This run uses the IHP SG13G2 PDK with a modified .lib file. The gates' delay, capacitance and power values were changed, so the results differ from those of the original IHP SG13G2. The other PDK files (.lef, .gds, wire RC) are unchanged.

File: config.mk
export PLATFORM = ihp-sg13g2
export DESIGN_NAME = ls_seq_ctrl
export DESIGN_NICKNAME = d
export VERILOG_FILES = /design/src/rtl/ls_ctrl_pkg.sv /design/src/rtl/ls_addr_gen.sv /design/src/rtl/ls_seq_ctrl.sv
export SDC_FILE = /design/constraint.sdc
export NUM_CORES = 1
export LEC_CHECK = 0
export BUFFER_PORTS_ARGS = -buffer_cell sg13g2_buf_2
export CAP_MARGIN = 20
export CORE_MARGIN = 18
export CORE_UTILIZATION = 50
export DETAILED_ROUTE_END_ITERATION = 10
export GPL_ROUTABILITY_DRIVEN = 0
export LIB_FILES = /design/modified/sg13g2_stdcell_typ_1p20V_25C.lib
export PLACE_DENSITY_LB_ADDON = 0.25
export SETUP_SLACK_MARGIN = 0.2
export SLEW_MARGIN = 20
export SYNTH_ARGS = -nofsm -noshare
export SYNTH_HDL_FRONTEND = slang
export SYNTH_SLANG_ARGS = --single-unit
File: constraint.sdc
create_clock -name clk -period 4.96 [get_ports clk]
set_input_delay 0.248 -clock clk [delete_from_list [all_inputs] [get_ports clk]]
set_output_delay 0.248 -clock clk [all_outputs]
set_load 0.02 [all_outputs]
File: src/rtl/ls_ctrl_pkg.sv
// Shared types and constants for the load/store sequencer slice.
// Imported by the sequencer top and the address generator.
package ls_ctrl_pkg;

  typedef enum logic [2:0] {
    S_IDLE   = 3'd0,
    S_DECODE = 3'd1,
    S_ADDR   = 3'd2,
    S_MEM    = 3'd3,
    S_WAIT   = 3'd4,
    S_WB     = 3'd5,
    S_DONE   = 3'd6
  } ls_state_e;

  localparam logic       LS_LOAD  = 1'b0;
  localparam logic       LS_STORE = 1'b1;
  localparam logic [3:0] WE_ALL   = 4'b1111;
  localparam logic [3:0] WE_NONE  = 4'b0000;

endpackage

File: src/rtl/ls_addr_gen.sv
// Word-address generator: base + sign-extended immediate, with a range check
// that rejects negative results and anything past the last BRAM word.
module ls_addr_gen #(
  parameter int ADDR_W = 10,
  parameter int IMM_W  = 6
) (
  input  logic [31:0]       i_base,
  input  logic [IMM_W-1:0]  i_imm,
  output logic [ADDR_W-1:0] o_addr,
  output logic              o_fault
);

  logic [31:0] w_imm_sext;
  logic [31:0] w_a32;

  assign w_imm_sext = {{(32-IMM_W){i_imm[IMM_W-1]}}, i_imm};
  assign w_a32      = i_base + w_imm_sext;

  // Bit 31 set (negative) or any bit above the address field means out of range.
  assign o_addr  = w_a32[ADDR_W-1:0];
  assign o_fault = |w_a32[31:ADDR_W];

endmodule

File: src/rtl/ls_seq_ctrl.sv
// Load/store sequencer: one command per start pulse, reads base/data from the
// register bank, runs the BRAM access and writes load data back.
module ls_seq_ctrl
  import ls_ctrl_pkg::*;
#(
  parameter int ADDR_W       = 10,
  parameter int READ_LATENCY = 1,
  parameter int IMM_W        = 6
) (
  input  logic              clk,
  input  logic              rst,
  input  logic              i_start,
  input  logic              i_ls_op,
  input  logic [3:0]        i_rd_rs,
  input  logic [3:0]        i_base_reg,
  input  logic [IMM_W-1:0]  i_imm,
  output logic [3:0]        o_rf_raddr_a,
  output logic [3:0]        o_rf_raddr_b,
  input  logic [31:0]       i_rf_rdata_a,
  input  logic [31:0]       i_rf_rdata_b,
  output logic              o_rf_we,
  output logic [3:0]        o_rf_waddr,
  output logic [31:0]       o_rf_wdata,
  output logic              o_mem_en,
  output logic [3:0]        o_mem_we,
  output logic [ADDR_W-1:0] o_mem_addr,
  output logic [31:0]       o_mem_din,
  input  logic [31:0]       i_mem_dout,
  output logic              o_busy,
  output logic              o_done,
  output logic              o_err,
  output ls_state_e         o_state
);

  // Handshake: i_start is a request honoured only in IDLE (no ready signal);
  // o_done is a one-cycle completion pulse and o_err is meaningful only with it.

  localparam logic [1:0] WAIT_INIT = 2'(READ_LATENCY - 1);

  ls_state_e         r_state;
  logic              r_op;
  logic [3:0]        r_rd;
  logic [IMM_W-1:0]  r_imm;
  logic [1:0]        r_wait_cnt;

  logic [3:0]        r_rf_raddr_a;
  logic [3:0]        r_rf_raddr_b;
  logic              r_rf_we;
  logic [3:0]        r_rf_waddr;
  logic [31:0]       r_rf_wdata;
  logic              r_mem_en;
  logic [3:0]        r_mem_we;
  logic [ADDR_W-1:0] r_mem_addr;
  logic [31:0]       r_mem_din;
  logic              r_busy;
  logic              r_done;
  logic              r_err;

  logic [ADDR_W-1:0] w_addr;
  logic              w_fault;

  ls_addr_gen #(
    .ADDR_W (ADDR_W),
    .IMM_W  (IMM_W)
  ) u_addr_gen (
    .i_base  (i_rf_rdata_a),
    .i_imm   (r_imm),
    .o_addr  (w_addr),
    .o_fault (w_fault)
  );

  always_ff @(posedge clk) begin
    if (rst) begin
      r_state      <= S_IDLE;
      r_op         <= LS_LOAD;
      r_rd         <= 4'd0;
      r_imm        <= '0;
      r_wait_cnt   <= 2'd0;
      r_rf_raddr_a <= 4'd0;
      r_rf_raddr_b <= 4'd0;
      r_rf_we      <= 1'b0;
      r_rf_waddr   <= 4'd0;
      r_rf_wdata   <= 32'd0;
      r_mem_en     <= 1'b0;
      r_mem_we     <= WE_NONE;
      r_mem_addr   <= '0;
      r_mem_din    <= 32'd0;
      r_busy       <= 1'b0;
      r_done       <= 1'b0;
      r_err        <= 1'b0;
    end else begin
      case (r_state)
        S_IDLE: begin
          if (i_start) begin
            r_op         <= i_ls_op;
            r_rd         <= i_rd_rs;
            r_imm        <= i_imm;
            r_rf_raddr_a <= i_base_reg;
            r_rf_raddr_b <= i_rd_rs;
            r_busy       <= 1'b1;
            r_state      <= S_DECODE;
          end
        end
        S_DECODE: begin
          r_state <= S_ADDR;
        end
        S_ADDR: begin
          // A faulting address skips the BRAM entirely.
          if (w_fault) begin
            r_done  <= 1'b1;
            r_err   <= 1'b1;
            r_state <= S_DONE;
          end else begin
            r_mem_en   <= 1'b1;
            r_mem_addr <= w_addr;
            if (r_op == LS_STORE) begin
              r_mem_we  <= WE_ALL;
              r_mem_din <= i_rf_rdata_b;
            end
            r_state <= S_MEM;
          end
        end
        S_MEM: begin
          if (r_op == LS_STORE) begin
            r_mem_en  <= 1'b0;
            r_mem_we  <= WE_NONE;
            r_mem_din <= 32'd0;
            r_done    <= 1'b1;
            r_state   <= S_DONE;
          end else begin
            r_wait_cnt <= WAIT_INIT;
            r_state    <= S_WAIT;
          end
        end
        S_WAIT: begin
          // Enable stays high so a pipelined BRAM keeps advancing its output.
          if (r_wait_cnt == 2'd0) begin
            r_mem_en   <= 1'b0;
            r_rf_we    <= 1'b1;
            r_rf_waddr <= r_rd;
            r_rf_wdata <= i_mem_dout;
            r_state    <= S_WB;
          end else begin
            r_wait_cnt <= r_wait_cnt - 2'd1;
          end
        end
        S_WB: begin
          r_rf_we <= 1'b0;
          r_done  <= 1'b1;
          r_state <= S_DONE;
        end
        S_DONE: begin
          r_done  <= 1'b0;
          r_err   <= 1'b0;
          r_busy  <= 1'b0;
          r_state <= S_IDLE;
        end
        default: begin
          r_state <= S_IDLE;
        end
      endcase
    end
  end

  assign o_rf_raddr_a = r_rf_raddr_a;
  assign o_rf_raddr_b = r_rf_raddr_b;
  assign o_rf_we      = r_rf_we;
  assign o_rf_waddr   = r_rf_waddr;
  assign o_rf_wdata   = r_rf_wdata;
  assign o_mem_en     = r_mem_en;
  assign o_mem_we     = r_mem_we;
  assign o_mem_addr   = r_mem_addr;
  assign o_mem_din    = r_mem_din;
  assign o_busy       = r_busy;
  assign o_done       = r_done;
  assign o_err        = r_err;
  assign o_state      = r_state;

endmodule
File: ihp-sg13g2_excerpts/config.mk
# Excerpt of ihp-sg13g2/config.mk
# A value set with ?= is a default, which the design's own settings replace.
export DONT_USE_CELLS += \
sg13g2_lgcp_1 \
sg13g2_sighold \
sg13g2_slgcp_1 \
sg13g2_dfrbp_2
export MIN_ROUTING_LAYER    ?= Metal2
export MAX_ROUTING_LAYER    ?= Metal5
File: ihp-sg13g2_excerpts/tech.lef
# Excerpt of ihp-sg13g2/lef/sg13g2_tech.lef
LAYER Metal2
  TYPE ROUTING ;
  DIRECTION VERTICAL ;
  PITCH 0.48 ;
  WIDTH 0.20 ;
END Metal2
LAYER Metal3
  TYPE ROUTING ;
  DIRECTION HORIZONTAL ;
  PITCH 0.42 ;
  WIDTH 0.20 ;
END Metal3
LAYER Metal4
  TYPE ROUTING ;
  DIRECTION VERTICAL ;
  PITCH 0.48 ;
  WIDTH 0.20 ;
END Metal4
LAYER Metal5
  TYPE ROUTING ;
  DIRECTION HORIZONTAL ;
  PITCH 0.42 ;
  WIDTH 0.20 ;
END Metal5
# Excerpt of ihp-sg13g2/lef/sg13g2_stdcell.lef
SITE CoreSite
  CLASS CORE ;
  SIZE 0.48 BY 3.78 ;
END CoreSite
File: ihp-sg13g2_excerpts/setRC.tcl
# Excerpt of ihp-sg13g2/setRC.tcl
# Resistance in kohm and capacitance in pF, per um of wire. Final timing uses extracted values instead.
set_layer_rc -layer Metal2 -resistance 2.53519E-03 -capacitance 1.69121E-04
set_layer_rc -layer Metal3 -resistance 1.54329E-03 -capacitance 1.82832E-04
set_layer_rc -layer Metal4 -resistance 6.31424E-04 -capacitance 1.66454E-04
set_layer_rc -layer Metal5 -resistance 6.84051E-04 -capacitance 8.57431E-05
set_wire_rc -signal -resistance 2.07259E-03 -capacitance 1.73072E-04
set_wire_rc -clock -resistance 2.48603E-03 -capacitance 1.44812E-04
File: ihp-sg13g2_excerpts/modified/cells.lib
/* modified .lib: these are not the original PDK's values */
/* Excerpt of the modified library that the flow read. It holds, for a selection of cell families,
   the type with the most instances after synthesis (run 1). It also covers part of the worst setup
   path after synthesis (run 1). Delay tables are given for some arcs of that path, cut to the rows
   and columns near its slews and loads. Where several tables fit an arc's edges, the slowest sets
   its delay; tables that set no delay on this path are left out. Further tables are examples, with
   their first few index points only. Everything else is left out. */
/* /design/modified/sg13g2_stdcell_typ_1p20V_25C.lib (modified) */
library (sg13g2_stdcell_typ_1p20V_25C) {
  delay_model : table_lookup;
  capacitive_load_unit (1,pf);
  leakage_power_unit : "1pW";
  time_unit : "1ns";
  voltage_unit : "1V";
  input_threshold_pct_fall : 50;
  input_threshold_pct_rise : 50;
  nom_voltage : 1.2;
  output_threshold_pct_fall : 50;
  output_threshold_pct_rise : 50;
  slew_lower_threshold_pct_fall : 20;
  slew_lower_threshold_pct_rise : 20;
  slew_upper_threshold_pct_fall : 80;
  slew_upper_threshold_pct_rise : 80;
  power_lut_template (POWER_7x7ds1) {
    variable_1 : input_transition_time;
    variable_2 : total_output_net_capacitance;
  }
  lu_table_template (TIMING_DELAY_7x7ds1) {
    variable_1 : input_net_transition;
    variable_2 : total_output_net_capacitance;
  }
  power_lut_template (passive_POWER_7x1ds1) {
    variable_1 : input_transition_time;
  }
  cell (sg13g2_a21oi_1) {
    area : 9.072;
    cell_leakage_power : 78.9891;
    pin (Y) {
      direction : "output";
      function : "!((A1*A2)+B1)";
      internal_power () {
        related_pin : "B1";
        rise_power (POWER_7x7ds1) {
          index_1 ("0.0186, 0.0966");
          index_2 ("0.001, 0.0234");
          values ( \
            "0.0029985, 0.00359676", \
            "0.00291902, 0.00326401" \
          );
        }
      }
    }
    pin (A1) {
      direction : "input";
      capacitance : 0.00295364;
      rise_capacitance : 0.0029262;
      fall_capacitance : 0.00298108;
    }
    pin (A2) {
      direction : "input";
      capacitance : 0.0029885;
      rise_capacitance : 0.0030339;
      fall_capacitance : 0.0029431;
    }
    pin (B1) {
      direction : "input";
      capacitance : 0.00282072;
      rise_capacitance : 0.00288982;
      fall_capacitance : 0.00275163;
    }
  }
  cell (sg13g2_a221oi_1) {
    area : 14.5152;
    pin (Y) {
      direction : "output";
      function : "!((A1*A2)+(B1*B2)+C1)";
      timing () {
        related_pin : "B2";
        timing_sense : negative_unate;
        timing_type : combinational;
        when : "(A1 * !A2 * B1 * !C1)";
        cell_rise (TIMING_DELAY_7x7ds1) {
          index_1 ("0.0186, 0.0966, 0.174");
          index_2 ("0.001, 0.0234");
          values ( \
            "0.068695, 0.196416", \
            "0.0872109, 0.216058", \
            "0.100793, 0.233178" \
          );
        }
      }
    }
    pin (A1) {
      direction : "input";
      capacitance : 0.00290722;
      rise_capacitance : 0.00288242;
      fall_capacitance : 0.00293201;
    }
    pin (A2) {
      direction : "input";
      capacitance : 0.00294242;
      rise_capacitance : 0.00298974;
      fall_capacitance : 0.00289511;
    }
    pin (B1) {
      direction : "input";
      capacitance : 0.00286604;
      rise_capacitance : 0.00285789;
      fall_capacitance : 0.00287419;
    }
    pin (B2) {
      direction : "input";
      capacitance : 0.00296018;
      rise_capacitance : 0.00302354;
      fall_capacitance : 0.00289682;
    }
    pin (C1) {
      direction : "input";
      capacitance : 0.00279878;
      rise_capacitance : 0.0028747;
      fall_capacitance : 0.00272286;
    }
  }
  cell (sg13g2_and3_1) {
    area : 12.7008;
    cell_leakage_power : 108.53;
    pin (X) {
      direction : "output";
      function : "(A*B*C)";
    }
    pin (A) {
      direction : "input";
      capacitance : 0.00245965;
      rise_capacitance : 0.00245274;
      fall_capacitance : 0.00246655;
    }
    pin (B) {
      direction : "input";
      capacitance : 0.00243898;
      rise_capacitance : 0.00247983;
      fall_capacitance : 0.00239812;
    }
    pin (C) {
      direction : "input";
      capacitance : 0.00244681;
      rise_capacitance : 0.00249931;
      fall_capacitance : 0.0023943;
    }
  }
  cell (sg13g2_and3_2) {
    area : 12.7008;
    pin (X) {
      direction : "output";
      function : "(A*B*C)";
      timing () {
        related_pin : "B";
        timing_sense : positive_unate;
        timing_type : combinational;
        cell_rise (TIMING_DELAY_7x7ds1) {
          index_1 ("0.0186, 0.0966, 0.174");
          index_2 ("0.001, 0.0468");
          values ( \
            "0.0678126, 0.117625", \
            "0.086007, 0.136041", \
            "0.100508, 0.151367" \
          );
        }
      }
    }
    pin (A) {
      direction : "input";
      capacitance : 0.00247783;
      rise_capacitance : 0.00247421;
      fall_capacitance : 0.00248144;
    }
    pin (B) {
      direction : "input";
      capacitance : 0.00244824;
      rise_capacitance : 0.00249371;
      fall_capacitance : 0.00240278;
    }
    pin (C) {
      direction : "input";
      capacitance : 0.002452;
      rise_capacitance : 0.00250838;
      fall_capacitance : 0.00239563;
    }
  }
  cell (sg13g2_buf_1) {
    area : 7.2576;
    cell_leakage_power : 58.468;
    pin (X) {
      direction : "output";
      function : "A";
    }
    pin (A) {
      direction : "input";
      capacitance : 0.0027387;
      rise_capacitance : 0.0027742;
      fall_capacitance : 0.0027032;
    }
  }
  cell (sg13g2_buf_2) {
    area : 9.072;
    pin (X) {
      direction : "output";
      function : "A";
      timing () {
        related_pin : "A";
        timing_sense : positive_unate;
        timing_type : combinational;
        cell_rise (TIMING_DELAY_7x7ds1) {
          index_1 ("0.0186, 0.0966");
          index_2 ("0.001, 0.0468");
          values ( \
            "0.0493401, 0.111058", \
            "0.0822874, 0.144956" \
          );
        }
      }
    }
    pin (A) {
      direction : "input";
      capacitance : 0.0031693;
      rise_capacitance : 0.00322223;
      fall_capacitance : 0.00311638;
    }
  }
  cell (sg13g2_dfrbpq_1) {
    area : 48.9888;
    cell_leakage_power : 367.572;
    pin (Q) {
      direction : "output";
      function : "IQ";
      timing () {
        related_pin : "CLK";
        timing_sense : non_unate;
        timing_type : rising_edge;
        cell_rise (TIMING_DELAY_7x7ds1) {
          index_1 ("0.0186, 0.0966, 0.174");
          index_2 ("0.001, 0.0234, 0.039");
          values ( \
            "0.135991, 0.192754, 0.230439", \
            "0.168678, 0.225941, 0.263727", \
            "0.19101, 0.248168, 0.285944" \
          );
        }
      }
    }
    pin (CLK) {
      direction : "input";
      capacitance : 0.00365598;
      rise_capacitance : 0.00391954;
      fall_capacitance : 0.00334848;
      internal_power () {
        rise_power (passive_POWER_7x1ds1) {
          index_1 ("0.0186, 0.0966, 0.174");
          values ( \
            "0.0122619, 0.0118332, 0.0118625" \
          );
        }
      }
    }
    pin (D) {
      direction : "input";
      capacitance : 0.0018739;
      rise_capacitance : 0.00186058;
      fall_capacitance : 0.00188723;
    }
    pin (RESET_B) {
      direction : "input";
      capacitance : 0.00671439;
      rise_capacitance : 0.0067275;
      fall_capacitance : 0.00670346;
    }
    ff (IQ,IQN) {
      clear : "RESET_B'";
      clocked_on : "CLK";
      next_state : "D";
    }
  }
  cell (sg13g2_inv_1) {
    area : 5.4432;
    cell_leakage_power : 44.1022;
    pin (Y) {
      direction : "output";
      function : "!(A)";
      timing () {
        related_pin : "A";
        timing_sense : negative_unate;
        timing_type : combinational;
        cell_rise (TIMING_DELAY_7x7ds1) {
          index_1 ("0.0186, 0.0966, 0.174");
          index_2 ("0.001, 0.0234");
          values ( \
            "0.0183026, 0.0755582", \
            "0.0354517, 0.113367", \
            "0.0440188, 0.143317" \
          );
        }
      }
    }
    pin (A) {
      direction : "input";
      capacitance : 0.00283878;
      rise_capacitance : 0.00289001;
      fall_capacitance : 0.00278755;
    }
  }
  cell (sg13g2_mux2_1) {
    area : 18.144;
    cell_leakage_power : 246.339;
    pin (X) {
      direction : "output";
      function : "(!S*A0)+(S*A1)";
      timing () {
        related_pin : "S";
        timing_sense : negative_unate;
        timing_type : combinational;
        when : "(A0 * !A1)";
        cell_fall (TIMING_DELAY_7x7ds1) {
          index_1 ("0.0186, 0.0966");
          index_2 ("0.001, 0.0234");
          values ( \
            "0.0887085, 0.130998", \
            "0.110075, 0.152318" \
          );
        }
      }
    }
    pin (A0) {
      direction : "input";
      capacitance : 0.00261372;
      rise_capacitance : 0.00265363;
      fall_capacitance : 0.0025738;
    }
    pin (A1) {
      direction : "input";
      capacitance : 0.00271153;
      rise_capacitance : 0.00275129;
      fall_capacitance : 0.00267178;
    }
    pin (S) {
      direction : "input";
      capacitance : 0.00474729;
      rise_capacitance : 0.00479079;
      fall_capacitance : 0.00470379;
    }
  }
  cell (sg13g2_nand2_1) {
    area : 7.2576;
    cell_leakage_power : 52.8096;
    pin (Y) {
      direction : "output";
      function : "!(A*B)";
      internal_power () {
        related_pin : "B";
        rise_power (POWER_7x7ds1) {
          index_1 ("0.0186, 0.0966");
          index_2 ("0.001, 0.0234");
          values ( \
            "0.0030115, 0.00323927", \
            "0.00277598, 0.00302911" \
          );
        }
      }
    }
    pin (A) {
      direction : "input";
      capacitance : 0.00253962;
      rise_capacitance : 0.00257632;
      fall_capacitance : 0.00250291;
    }
    pin (B) {
      direction : "input";
      capacitance : 0.00262075;
      rise_capacitance : 0.00272451;
      fall_capacitance : 0.00251698;
    }
  }
  cell (sg13g2_nand3b_1) {
    area : 12.7008;
    pin (Y) {
      direction : "output";
      function : "!(!A_N*B*C)";
      timing () {
        related_pin : "A_N";
        timing_sense : positive_unate;
        timing_type : combinational;
        cell_rise (TIMING_DELAY_7x7ds1) {
          index_1 ("0.0966, 0.174");
          index_2 ("0.001, 0.0234, 0.039");
          values ( \
            "0.0574255, 0.0998218, 0.128083", \
            "0.0712289, 0.113912, 0.142211" \
          );
        }
      }
    }
    pin (A_N) {
      direction : "input";
      capacitance : 0.00195585;
      rise_capacitance : 0.00198222;
      fall_capacitance : 0.00192948;
    }
    pin (B) {
      direction : "input";
      capacitance : 0.00261632;
      rise_capacitance : 0.00270934;
      fall_capacitance : 0.00252329;
    }
    pin (C) {
      direction : "input";
      capacitance : 0.00263106;
      rise_capacitance : 0.00273781;
      fall_capacitance : 0.00252431;
    }
  }
  cell (sg13g2_nor3_1) {
    area : 9.072;
    cell_leakage_power : 56.0996;
    pin (Y) {
      direction : "output";
      function : "!(A+B+C)";
    }
    pin (A) {
      direction : "input";
      capacitance : 0.00261955;
      rise_capacitance : 0.00258401;
      fall_capacitance : 0.00265508;
    }
    pin (B) {
      direction : "input";
      capacitance : 0.00262937;
      rise_capacitance : 0.00262101;
      fall_capacitance : 0.00263774;
    }
    pin (C) {
      direction : "input";
      capacitance : 0.00252192;
      rise_capacitance : 0.00258928;
      fall_capacitance : 0.00245457;
    }
  }
  cell (sg13g2_nor3_2) {
    area : 16.3296;
    pin (Y) {
      direction : "output";
      function : "!(A+B+C)";
      timing () {
        related_pin : "B";
        timing_sense : negative_unate;
        timing_type : combinational;
        cell_rise (TIMING_DELAY_7x7ds1) {
          index_1 ("0.0186, 0.0966");
          index_2 ("0.001, 0.0468");
          values ( \
            "0.0381715, 0.158943", \
            "0.0526537, 0.176108" \
          );
        }
      }
    }
    pin (A) {
      direction : "input";
      capacitance : 0.00501093;
      rise_capacitance : 0.0049537;
      fall_capacitance : 0.00506816;
    }
    pin (B) {
      direction : "input";
      capacitance : 0.00500407;
      rise_capacitance : 0.00500263;
      fall_capacitance : 0.00500549;
    }
    pin (C) {
      direction : "input";
      capacitance : 0.00484751;
      rise_capacitance : 0.00499654;
      fall_capacitance : 0.00469847;
    }
  }
  cell (sg13g2_o21ai_1) {
    area : 9.072;
    cell_leakage_power : 113.976;
    pin (Y) {
      direction : "output";
      function : "!((A1+A2)*B1)";
      timing () {
        related_pin : "A1";
        timing_sense : negative_unate;
        timing_type : combinational;
        cell_rise (TIMING_DELAY_7x7ds1) {
          index_1 ("0.0186, 0.0966");
          index_2 ("0.001, 0.0234, 0.039");
          values ( \
            "0.0394365, 0.13194, 0.195281", \
            "0.0562555, 0.151059, 0.214566" \
          );
        }
      }
    }
    pin (A1) {
      direction : "input";
      capacitance : 0.00407958;
      rise_capacitance : 0.00419166;
      fall_capacitance : 0.00396749;
    }
    pin (A2) {
      direction : "input";
      capacitance : 0.00404213;
      rise_capacitance : 0.00426832;
      fall_capacitance : 0.00381593;
    }
    pin (B1) {
      direction : "input";
      capacitance : 0.00388365;
      rise_capacitance : 0.00399254;
      fall_capacitance : 0.00377476;
    }
  }
  cell (sg13g2_or3_1) {
    area : 12.7008;
    cell_leakage_power : 101.196;
    pin (X) {
      direction : "output";
      function : "(A+B+C)";
      timing () {
        related_pin : "C";
        timing_sense : positive_unate;
        timing_type : combinational;
        cell_fall (TIMING_DELAY_7x7ds1) {
          index_1 ("0.0186, 0.0966");
          index_2 ("0.001, 0.0234");
          values ( \
            "0.102502, 0.170498", \
            "0.128588, 0.197175" \
          );
        }
      }
    }
    pin (A) {
      direction : "input";
      capacitance : 0.00290554;
      rise_capacitance : 0.00291739;
      fall_capacitance : 0.0028937;
    }
    pin (B) {
      direction : "input";
      capacitance : 0.00283095;
      rise_capacitance : 0.00287211;
      fall_capacitance : 0.00278979;
    }
    pin (C) {
      direction : "input";
      capacitance : 0.00269145;
      rise_capacitance : 0.00279932;
      fall_capacitance : 0.00258359;
    }
  }
  cell (sg13g2_tiehi) {
    area : 7.2576;
    cell_leakage_power : 57.4854;
    pin (L_HI) {
      direction : "output";
      function : "1";
    }
  }
  cell (sg13g2_xnor2_1) {
    area : 14.5152;
    cell_leakage_power : 128.546;
    pin (Y) {
      direction : "output";
      function : "!(A^B)";
      timing () {
        related_pin : "A";
        timing_sense : non_unate;
        timing_type : combinational;
        cell_rise (TIMING_DELAY_7x7ds1) {
          index_1 ("0.0186, 0.0966");
          index_2 ("0.001, 0.0234, 0.039");
          values ( \
            "0.0462367, 0.158453, 0.234895", \
            "0.0696471, 0.185796, 0.262547" \
          );
        }
      }
    }
    pin (A) {
      direction : "input";
      capacitance : 0.00607153;
      rise_capacitance : 0.00610738;
      fall_capacitance : 0.00603569;
    }
    pin (B) {
      direction : "input";
      capacitance : 0.00549537;
      rise_capacitance : 0.00551838;
      fall_capacitance : 0.00547237;
    }
  }
}
# results with the modified .lib
* Use of the excerpt's cells after synthesis (run 1)
Instances and area:
- nand2_1 | count 137, area of all instances 994.3 µm²
- dfrbpq_1 | count 104, area of all instances 5094.8 µm²
- a21oi_1 | count 85, area of all instances 771.1 µm²
- inv_1 | count 58, area of all instances 315.7 µm²
- nor3_1 | count 50, area of all instances 453.6 µm²
- buf_1 | count 33, area of all instances 239.5 µm²
- o21ai_1 | count 23, area of all instances 208.7 µm²
- xnor2_1 | count 22, area of all instances 319.3 µm²
- buf_2 | count 20, area of all instances 181.4 µm²
- mux2_1 | count 18, area of all instances 326.6 µm²
- and3_1 | count 16, area of all instances 203.2 µm²
- a221oi_1 | count 14, area of all instances 203.2 µm²
- nand3b_1 | count 9, area of all instances 114.3 µm²
- or3_1 | count 7, area of all instances 88.9 µm²
- nor3_2 | count 2, area of all instances 32.7 µm²
- and3_2 | count 1, area of all instances 12.7 µm²
- tiehi | count 1, area of all instances 7.3 µm²
- types not in the excerpt (18) | count 227, area of all instances 2514.2 µm²
- total | count 827, area of all instances 12081.5 µm²

* Slew, load and delay along the worst setup path after synthesis (run 1)
OpenSTA, ideal clock, no wires.
Start of the path: path kind input-to-reg, arrival at the input port 0.2480 ns
Arcs:
- buf_8 | arc A->X, edge in and out fall->fall, input transition 0.0000 ns, output load 0.0231 pF, arc delay 0.0545 ns
- or3_1 | arc C->X, edge in and out fall->fall, input transition 0.0208 ns, output load 0.0111 pF, arc delay 0.1339 ns
- or2_1 | arc B->X, edge in and out fall->fall, input transition 0.0532 ns, output load 0.0059 pF, arc delay 0.1041 ns
- a221oi_1 | arc B2->Y, edge in and out fall->rise, input transition 0.0335 ns, output load 0.0092 pF, arc delay 0.1193 ns
- nand3b_1 | arc A_N->Y, edge in and out rise->rise, input transition 0.1175 ns, output load 0.0032 pF, arc delay 0.0654 ns
- buf_2 | arc A->X, edge in and out rise->rise, input transition 0.0249 ns, output load 0.0159 pF, arc delay 0.0722 ns
- and2_1 | arc A->X, edge in and out rise->rise, input transition 0.0389 ns, output load 0.0077 pF, arc delay 0.0533 ns
- mux2_1 | arc S->X, edge in and out rise->fall, input transition 0.0256 ns, output load 0.0027 pF, arc delay 0.0938 ns
- or4_1 | arc C->X, edge in and out fall->fall, input transition 0.0222 ns, output load 0.0050 pF, arc delay 0.1664 ns
- nor3_2 | arc B->Y, edge in and out fall->rise, input transition 0.0441 ns, output load 0.0071 pF, arc delay 0.0592 ns
- and4_1 | arc A->X, edge in and out rise->rise, input transition 0.0490 ns, output load 0.0105 pF, arc delay 0.0901 ns
- buf_8 | arc A->X, edge in and out rise->rise, input transition 0.0379 ns, output load 0.0165 pF, arc delay 0.0628 ns
- and3_2 | arc B->X, edge in and out rise->rise, input transition 0.0200 ns, output load 0.0210 pF, arc delay 0.0899 ns
- buf_16 | arc A->X, edge in and out rise->rise, input transition 0.0384 ns, output load 0.0685 pF, arc delay 0.0695 ns
- buf_16 | arc A->X, edge in and out rise->rise, input transition 0.0279 ns, output load 0.0279 pF, arc delay 0.0579 ns
- a21o_1 | arc A2->X, edge in and out rise->rise, input transition 0.0188 ns, output load 0.0019 pF, arc delay 0.0560 ns
End of the path: data arrival time 1.5962 ns, data required time 4.8607 ns, slack 3.2645 ns

# results with the modified .lib
==> results of run 1 <==
[worst min-delay path by stage]
stage | startpoint | to | slack, ns | cells after the start
2_1_floorplan | r_wait_cnt[1] | r_wait_cnt[1] | 0.21 | 2
3_3_place_gp | r_wait_cnt[1] | r_wait_cnt[1] | 0.22 | 2
3_5_place_dp | r_wait_cnt[1] | r_wait_cnt[1] | 0.23 | 2
4_1_cts | i_mem_dout[28] | o_rf_wdata[28] | 0.06 | 3
5_1_grt | i_mem_dout[20] | o_rf_wdata[20] | 0.07 | 3
6_report | i_mem_dout[20] | o_rf_wdata[20] | 0.09 | 3
[power by group]
part | total (uW) | switching, uW | internal, uW
clock | 828 | 293 | 535
sequential | 1330 | 17.4 | 1310
combinational | 277 | 159 | 118
[layout make-up]
cell class                 instances  share of cell area [%]
sequential                       104                    33.4
tie                              104                    4.95
inverter                          58                    2.07
clock buffer                      25                    5.39
timing repair buffer             265                    15.1
multi-input combinational        601                    39.0
[cell families after synthesis]
family                    synth area share [%]
AOI/OAI and AO/OA                         15.3
xor gates and xnor gates                  3.36
buffers and inverters                     8.55
DFF                                       42.2
muxes                                     2.70
other                                   0.0601
and+or+nand+nor                           27.8
[sequential cells by signal (all words and copies together), names as in the netlist]
register      flops
o_rf_raddr_a      4
o_rf_raddr_b      4
o_rf_wdata       32
r_wait_cnt        2
o_mem_addr       10
o_mem_en          1
o_err             1
o_mem_din        32
o_done            1
o_mem_we          1
o_rf_we           1
o_busy            1
r_op              1
o_state           3
o_rf_waddr        4
r_imm             6
[critical path, cell delays in order (launching register included)]
cell	delay (ns)
dfrbpq_1	0.22
buf_1	0.17
buf_1	0.16
buf_1	0.16
buf_1	0.14
inv_1	0.12
a21oi_1	0.07
nor2_1	0.02
a21oi_1	0.10
and2_1	0.07
mux2_1	0.10
or4_1	0.17
nor3_2	0.07
and4_1	0.13
and3_2	0.10
buf_1	0.15
buf_1	0.17
a21o_1	0.09
[per-layer routing]
layer	vias to the layer above	wire, um	track usage [%]
Metal5	-	2	0
Metal4	2	706	0.0853
Metal3	145	12600	16.4
Metal2	2781	14300	24.6
Metal1	3453	-	-
[through the flow]
step	hold WS [ns]	setup slack, ns
after CTS	0.0647	2.66
final	0.0924	2.64
after detailed placement	0.225	2.68
after global routing	0.0657	2.43
after global placement	0.222	2.75
after floorplan	0.208	3.26
[placed cells by master, fill, tap and decap left out]
master,instances
buf_2,219
nand2_1,137
dfrbpq_1,104
tiehi,104
a21oi_1,85
inv_1,58
buf_1,54
nor3_1,50
nor2_1,49
a21o_1,40
o21ai_1,23
xnor2_1,22
nor2b_1,21
nand4_1,18
mux2_1,18
and3_1,16
buf_16,16
a22oi_1,15
nand3_1,15
and2_1,14
a221oi_1,14
nand3b_1,9
nand2b_1,8
nor4_1,8
and4_1,8
or2_1,7
or3_1,7
xor2_1,6
or4_1,5
nor2_2,2
nor3_2,2
nor4_2,1
and3_2,1
buf_8,1
==> flow_summary.toml, run 1 <==
[timing]
worstMarginPinSlew_ns = 0.329
post-route-min-period_ns = 2.32
fin_crit_sh_pct = 46.8
drv_slew = 0
setup_violations = 0
skew_ns = 0.00708
max_freq_mhz = 431
setup_tns_ns = 0
hold_viol_final = 0
drv_fanout = 1
rsz0062_at_grt = "false"
maxSlewHeadroom_pct = 86.9

[cts]
root_buffer = "buf_8"
cts_resized = 0
cts_tree = "done"
cts_buffers = 17
hold_buffers = 0
cts_max_level = 4
clk_latency_ns = 0.28
cts.reportedPaths.clkPinSlew_ns = 0.03
postCtsSetupRepairBufs = 0
clock_path_buffers = 2
cts.sinks = 104

[detailed_routing]
drtIter0Drc = 308
vias_per_cell = 5.52
ant_nets = 0
routed_wl_mm = 27.6
vias = 6381
firstDrtPassIters = 5
routedWlPerCell_um = 23.9
drc = 0

[final_layout]
nFillCells = 1267
diodes = 0
drive_gt1_share_pct = 20.9
final_util_pct = 65.0
regArea_um2 = 5090
finalInstanceArea_um2 = 15200
fin_cells = 1157
area_delta_synth_final_pct = 26.1
multi_input_area_um2 = 5950
nNetsFinal = 1265

[power_and_ir_drop]
irDropWorstVdd_uv = 2780
power.leakage_uw = 0.511
p_per_area_nw_per_um2 = 160
power_uw = 2430

[yosys]
synth.most_common_cell = "nand2_1"
yosys_warnings = 1
synthTopCellsByArea = "dfrbpq_1 (42%), nand2_1 (8.2%), a21oi_1 (6.4%)"
synth_top_area_share_pct = 42.2
synth_flop_cell = "dfrbpq_1"
ys_seq_area_share_pct = 42.2
synth-seq-cells = 104
syn_inst = 827
netlist_top_cells_count = "nand2_1 (137), dfrbpq_1 (104), a21oi_1 (85)"
syn_area_per_cell_um2 = 14.6
synth_cell_types = 35
synthesis.area_um2 = 12100
netlist.top_cell.by_area = "dfrbpq_1"

[global_route]
gr-usage-all-layers_pct = 10.0
grt_pass1_vias = 6701
grt_max_degree = 17
antenna_found_initial = 0
grt_pass1_wl_mm = 43.2
overflow = 0

[floorplanning]
die_area_um2 = 36700
die_y_um = 191
fp.coreArea_um2 = 23400
rows = 40
taps = 0
die_x_um = 191
io-pin-count = 212
initial_utilization_pct = 51.5

[worst_setup_path]
required_ns = 5.14
startpoint = "r_imm[5]"
regToRegSetupSlack_ns = 2.64
arrival_ns = 2.50
worstSetupEndpoint = "o_mem_din[17]"
crit_type = "flip-flop to flip-flop"
reg2reg_depth = 17
cp_max_fo = 8
r2r-start = "r_imm[5]"
worst_setup_path_end_kind = "flip-flop"
r2r_end = "o_mem_din[17]"
startpoint_type = "flip-flop"

[run_status]
violations = "fanout limit"
status = "finished, violations left"

[placement]
dp_hpwl_mm = 22.6
placed_cells = 1132
port_buffers = 211
dpl_cell_area_um2 = 14400

[worst_hold_path]
hp-class = "primary input to flip-flop"

[job]
drv_cap = 0
Power figures use the tool's default switching activity.
==> inputs of run 2 (changes only) <==
clock period = 2.4 ns   (was 4.96 ns; I/O delays follow)
# results with the modified .lib
==> flow_summary.toml, run 2 (synthesis results as in run 1) <==
[run_status]
status = "finished, violations left"
violations = "fanout limit"

[timing]
hold_viol_final = 0
fin_crit_sh_pct = 83.2
rsz0062_at_grt = "false"
drv_slew = 0
skew_ns = 0.0234
drv_fanout = 1
maxSlewHeadroom_pct = 86.5
worstMarginPinSlew_ns = 0.338
setup_violations = 0
setup_tns_ns = 0
max_freq_mhz = 501
post-route-min-period_ns = 2.00

[global_route]
antenna_found_initial = 0
grt_pass1_wl_mm = 46.7
gr-usage-all-layers_pct = 11.0
grt_max_degree = 17
overflow = 0
grt_pass1_vias = 6958

[worst_setup_path]
required_ns = 2.59
worst_setup_path_end_kind = "flip-flop"
cp_slowest_cell = "dfrbpq_1"
crit_type = "flip-flop to flip-flop"
crit_top_cell = "buf_1"
cp_slowest_stage_delay_ns = 0.20
startpoint_type = "flip-flop"
cp_max_fo = 8
arrival_ns = 2.18
crit_path_cell_trace = "buf_1 -> buf_1 -> inv_1 -> buf_1 -> a21oi_1 -> nor2_1 -> a21oi_1 -> and2_1 -> mux2_1 -> or4_1 -> nor3_2 -> and4_1 -> and3_2 -> buf_2 -> buf_1 -> a21o_1"

[floorplanning]
taps = 0
die_y_um = 191
io-pin-count = 212
die_area_um2 = 36700
initial_utilization_pct = 51.5
die_x_um = 191
fp.coreArea_um2 = 23400
rows = 40

[detailed_routing]
routedWlPerCell_um = 24.4
firstDrtPassIters = 6
ant_nets = 0
drc = 0
vias = 6955
drtIter0Drc = 452
routed_wl_mm = 30.3
vias_per_cell = 5.60

[worst_hold_path]
hp-class = "primary input to flip-flop"

[final_layout]
diodes = 0
drive_gt1_share_pct = 19.6
nFillCells = 1086
multi_input_area_um2 = 5950
mostFrequentLayoutCells = "buf_2 (220), nand2_1 (137), dfrbpq_1 (104), tiehi (104), a21oi_1 (85)"
nNetsFinal = 1349
finalInstanceArea_um2 = 16600
layout_commonest_cell = "buf_2"
regArea_um2 = 5090
area_delta_synth_final_pct = 37.2

[job]
drv_cap = 0

[power_and_ir_drop]
power.leakage_uw = 0.462
power_uw = 5130
irDropWorstVdd_uv = 4610
p_per_area_nw_per_um2 = 309

[cts]
cts.sinks = 104
clock_path_buffers = 2
clk_latency_ns = 0.30
root_buffer = "buf_8"
cts_resized = 0
cts.reportedPaths.clkPinSlew_ns = 0.03
cts_tree = "done"
cts_buffers = 17
cts_max_level = 4

[placement]
dpl_cell_area_um2 = 14400
port_buffers = 211
dp_hpwl_mm = 22.6
==> run 2: repair_timing <==
action	in CTS	in global routing
setup buffers	0	0
hold buffers	80	0
hold endpoints to repair	80	0
==> run 2: cell type report <==
cell class / count / share of cell area, %
Multi-Input combinational cell: 601 / 35.9
Sequential cell: 104 / 30.7
Timing Repair Buffer: 349 / 22.0
Clock buffer: 25 / 4.96
Tie cell: 104 / 4.55
Inverter: 58 / 1.90
==> run 2: final timing paths <==
check           startpoint            end  slack, ns  cells past startpoint
min                i_start     o_state[0]       0.05                      5
max               r_imm[5]  o_mem_din[23]       0.40                     16
min reg2reg  r_wait_cnt[1]  r_wait_cnt[1]       0.23                      2
max reg2reg       r_imm[5]  o_mem_din[23]       0.40                     16
==> run 2: critical path, delay by kind of cell (launching register included) <==
| kind | cells | cell delay, ns |
|---|---|---|
| flops | 1 | 0.20 |
| compound gates | 3 | 0.25 |
| simple gates | 6 | 0.57 |
| buf+inv | 6 | 0.77 |
| mux | 1 | 0.10 |
==> run 2: per-stage QoR <==
step	setup WS (ns)	utilization, %	hold slack [ns]	std cells
2_1_floorplan	0.831	-	0.194	930
3_3_place_gp	0.445	61.6	0.221	1136
6_report	0.403	70.7	0.0500	1241
3_5_place_dp	0.415	61.6	0.219	1136
5_1_grt	0.246	70.7	0.0256	1241
4_1_cts	0.399	70.7	0.0449	1241
==> run 2: layer usage <==
metal,vias to the layer above,wire length [um],GRT usage (%)
Metal1,3620,-,-
Metal4,6,907,0.146
Metal5,-,23,0
Metal2,3153,16100,28.2
Metal3,176,13200,16.8
==> run 2: power breakdown <==
| group | internal (uW) | switching (uW) |
|---|---|---|
| combinational | 317 | 353 |
| sequential | 2710 | 36.7 |
| clock | 1110 | 602 |
==> inputs of run 3 (changes only) <==
clock period = 2.1 ns   (was 2.4 ns; I/O delays follow)
# results with the modified .lib
==> flow_summary.toml, run 3 (synthesis results as in run 1) <==
[run_status]
status = "finished, violations left"
violations = "fanout limit"

[worst_setup_path]
regToRegSetupSlack_ns = 0.34
crit_type = "flip-flop to flip-flop"
startpoint_type = "flip-flop"
cp_max_fo = 8
reg2reg_depth = 13
required_ns = 2.28
r2r_end = "o_mem_din[28]"
arrival_ns = 1.94
r2r-start = "r_imm[5]"
worst_setup_path_end_kind = "flip-flop"

[detailed_routing]
routed_wl_mm = 30.9
wl_metal3_mm = 13.5
routedWlPerCell_um = 24.9
drc = 0
firstDrtPassIters = 5
dr_wl_metal4_um = 994
top_layer_used = "Metal5"
vias_per_cell = 5.62
vias = 6988
metal2Wirelength_mm = 16.4
ant_nets = 0
drtIter0Drc = 461

[worst_hold_path]
holdPathEnd = "o_state[0]"
hp-class = "primary input to flip-flop"
min_from = "i_start"
min_path_cells = 5

[placement]
dp_hpwl_mm = 22.7
placed_cells = 1137
port_buffers = 211
dpl_cell_area_um2 = 14500
dp_slack_ns = 0.251

[final_layout]
drive_gt1_share_pct = 20.0
diodes = 0
nNetsFinal = 1352
fin_cells = 1244
mostFrequentLayoutCells = "buf_2 (224), nand2_1 (137), tiehi (104)"
nFillCells = 1113
regArea_um2 = 5100
finalInstanceArea_um2 = 16600
layout_commonest_cell = "buf_2"
multi_input_area_um2 = 5950
area_delta_synth_final_pct = 37.6

[timing]
max_freq_mhz = 568
hold_viol_final = 0
drv_slew = 0
drv_fanout = 1
maxSlewHeadroom_pct = 86.8
skew_ns = 0.00863
rsz0062_at_grt = "false"
post-route-min-period_ns = 1.76
fin_crit_sh_pct = 83.8
setup_violations = 0
worstMarginPinSlew_ns = 0.331
setup_tns_ns = 0
setup_slack_ns = 0.341

[global_route]
grt_max_degree = 17
overflow = 0
gr-usage-all-layers_pct = 11.2
grt_pass1_wl_mm = 47.3
grt_pass1_vias = 7020
antenna_found_initial = 0

[power_and_ir_drop]
irDropWorstVdd_uv = 7090
seqPwrFrac_pct = 53.5
pwr-share-comb_pct = 13.2
power.leakage_uw = 0.453
p_clk_share_pct = 33.4
p_int_uw = 4730
p_per_area_nw_per_um2 = 354
p_switching_uw = 1150
sw_frac_of_total_pct = 19.6

[cts]
cts_max_level = 4
cts_buffers = 17
cts_tree = "done"
clock_path_buffers = 2
cts.reportedPaths.clkPinSlew_ns = 0.03
clk_latency_ns = 0.29
root_buffer = "buf_8"
cts.sinks = 104

[floorplanning]
fp.coreArea_um2 = 23400
io-pin-count = 212
die_area_um2 = 36700
rows = 40
die_x_um = 191
initial_utilization_pct = 51.5
taps = 0
die_y_um = 191

[job]
drv_cap = 0
run 3: power by group through the flow:
stage | clock [uW] | sequential, uW | combinational (uW)
after floorplan | 0 | 3190 | 390
after global placement | 0 | 3160 | 652
after detailed placement | 0 | 3170 | 656
after CTS | 1980 | 3140 | 756
after global routing | 2060 | 3150 | 847
final | 1960 | 3140 | 773
run 3: worst max-delay path by stage:
stage,from,end,slack (ns)
floorplan,r_imm[5],o_mem_din[0],0.53
global placement,r_imm[5],o_mem_din[26],0.28
detailed placement,r_imm[5],o_mem_din[3],0.25
CTS,r_imm[5],o_mem_din[3],0.21
global route,r_imm[3],o_mem_addr[0],0.20
finish,r_imm[5],o_mem_din[28],0.34
run 3: per-stage QoR:
stage | hold slack (ns) | utilization (%) | power [uW]
6_report | 0.0351 | 70.9 | 5880
5_1_grt | 0.0439 | 70.9 | 6060
4_1_cts | 0.0262 | 70.8 | 5880
3_5_place_dp | 0.222 | 61.7 | 3820
3_3_place_gp | 0.221 | 61.7 | 3820
2_1_floorplan | 0.179 | - | 3580
run 3: repair_timing:
action	CTS	global route
endpoints found under the setup margin	0	40
hold buffers	80	0
gates resized for setup	0	5
setup buffers	0	2
endpoints found under the hold margin	81	0
run 3: critical path, stage by stage (launching register included):
cell and delay [ns]:
dfrbpq_2 0.21, buf_1 0.12, or2_1 0.09, nand3_1 0.07, a221oi_1 0.17, nand3b_1 0.12, and2_1 0.07, mux2_1 0.11
or4_1 0.17, nor3_2 0.07, and4_1 0.12, and3_2 0.13, buf_1 0.11, a21o_1 0.09
run 3: area by class of cell:
cell class,count,share of cell area [%]
Tie cell,104,4.54
Inverter,58,1.90
Timing Repair Buffer,352,22.2
Sequential cell,104,30.7
Multi-Input combinational cell,601,35.8
Clock buffer,25,4.94
run 3: layer usage:
layer / track usage (%) / up-vias
Metal3: 17.3 / 181
Metal4: 0.219 / 2
Metal5: 0 / -
Metal2: 28.3 / 3177
Metal1: - / 3628
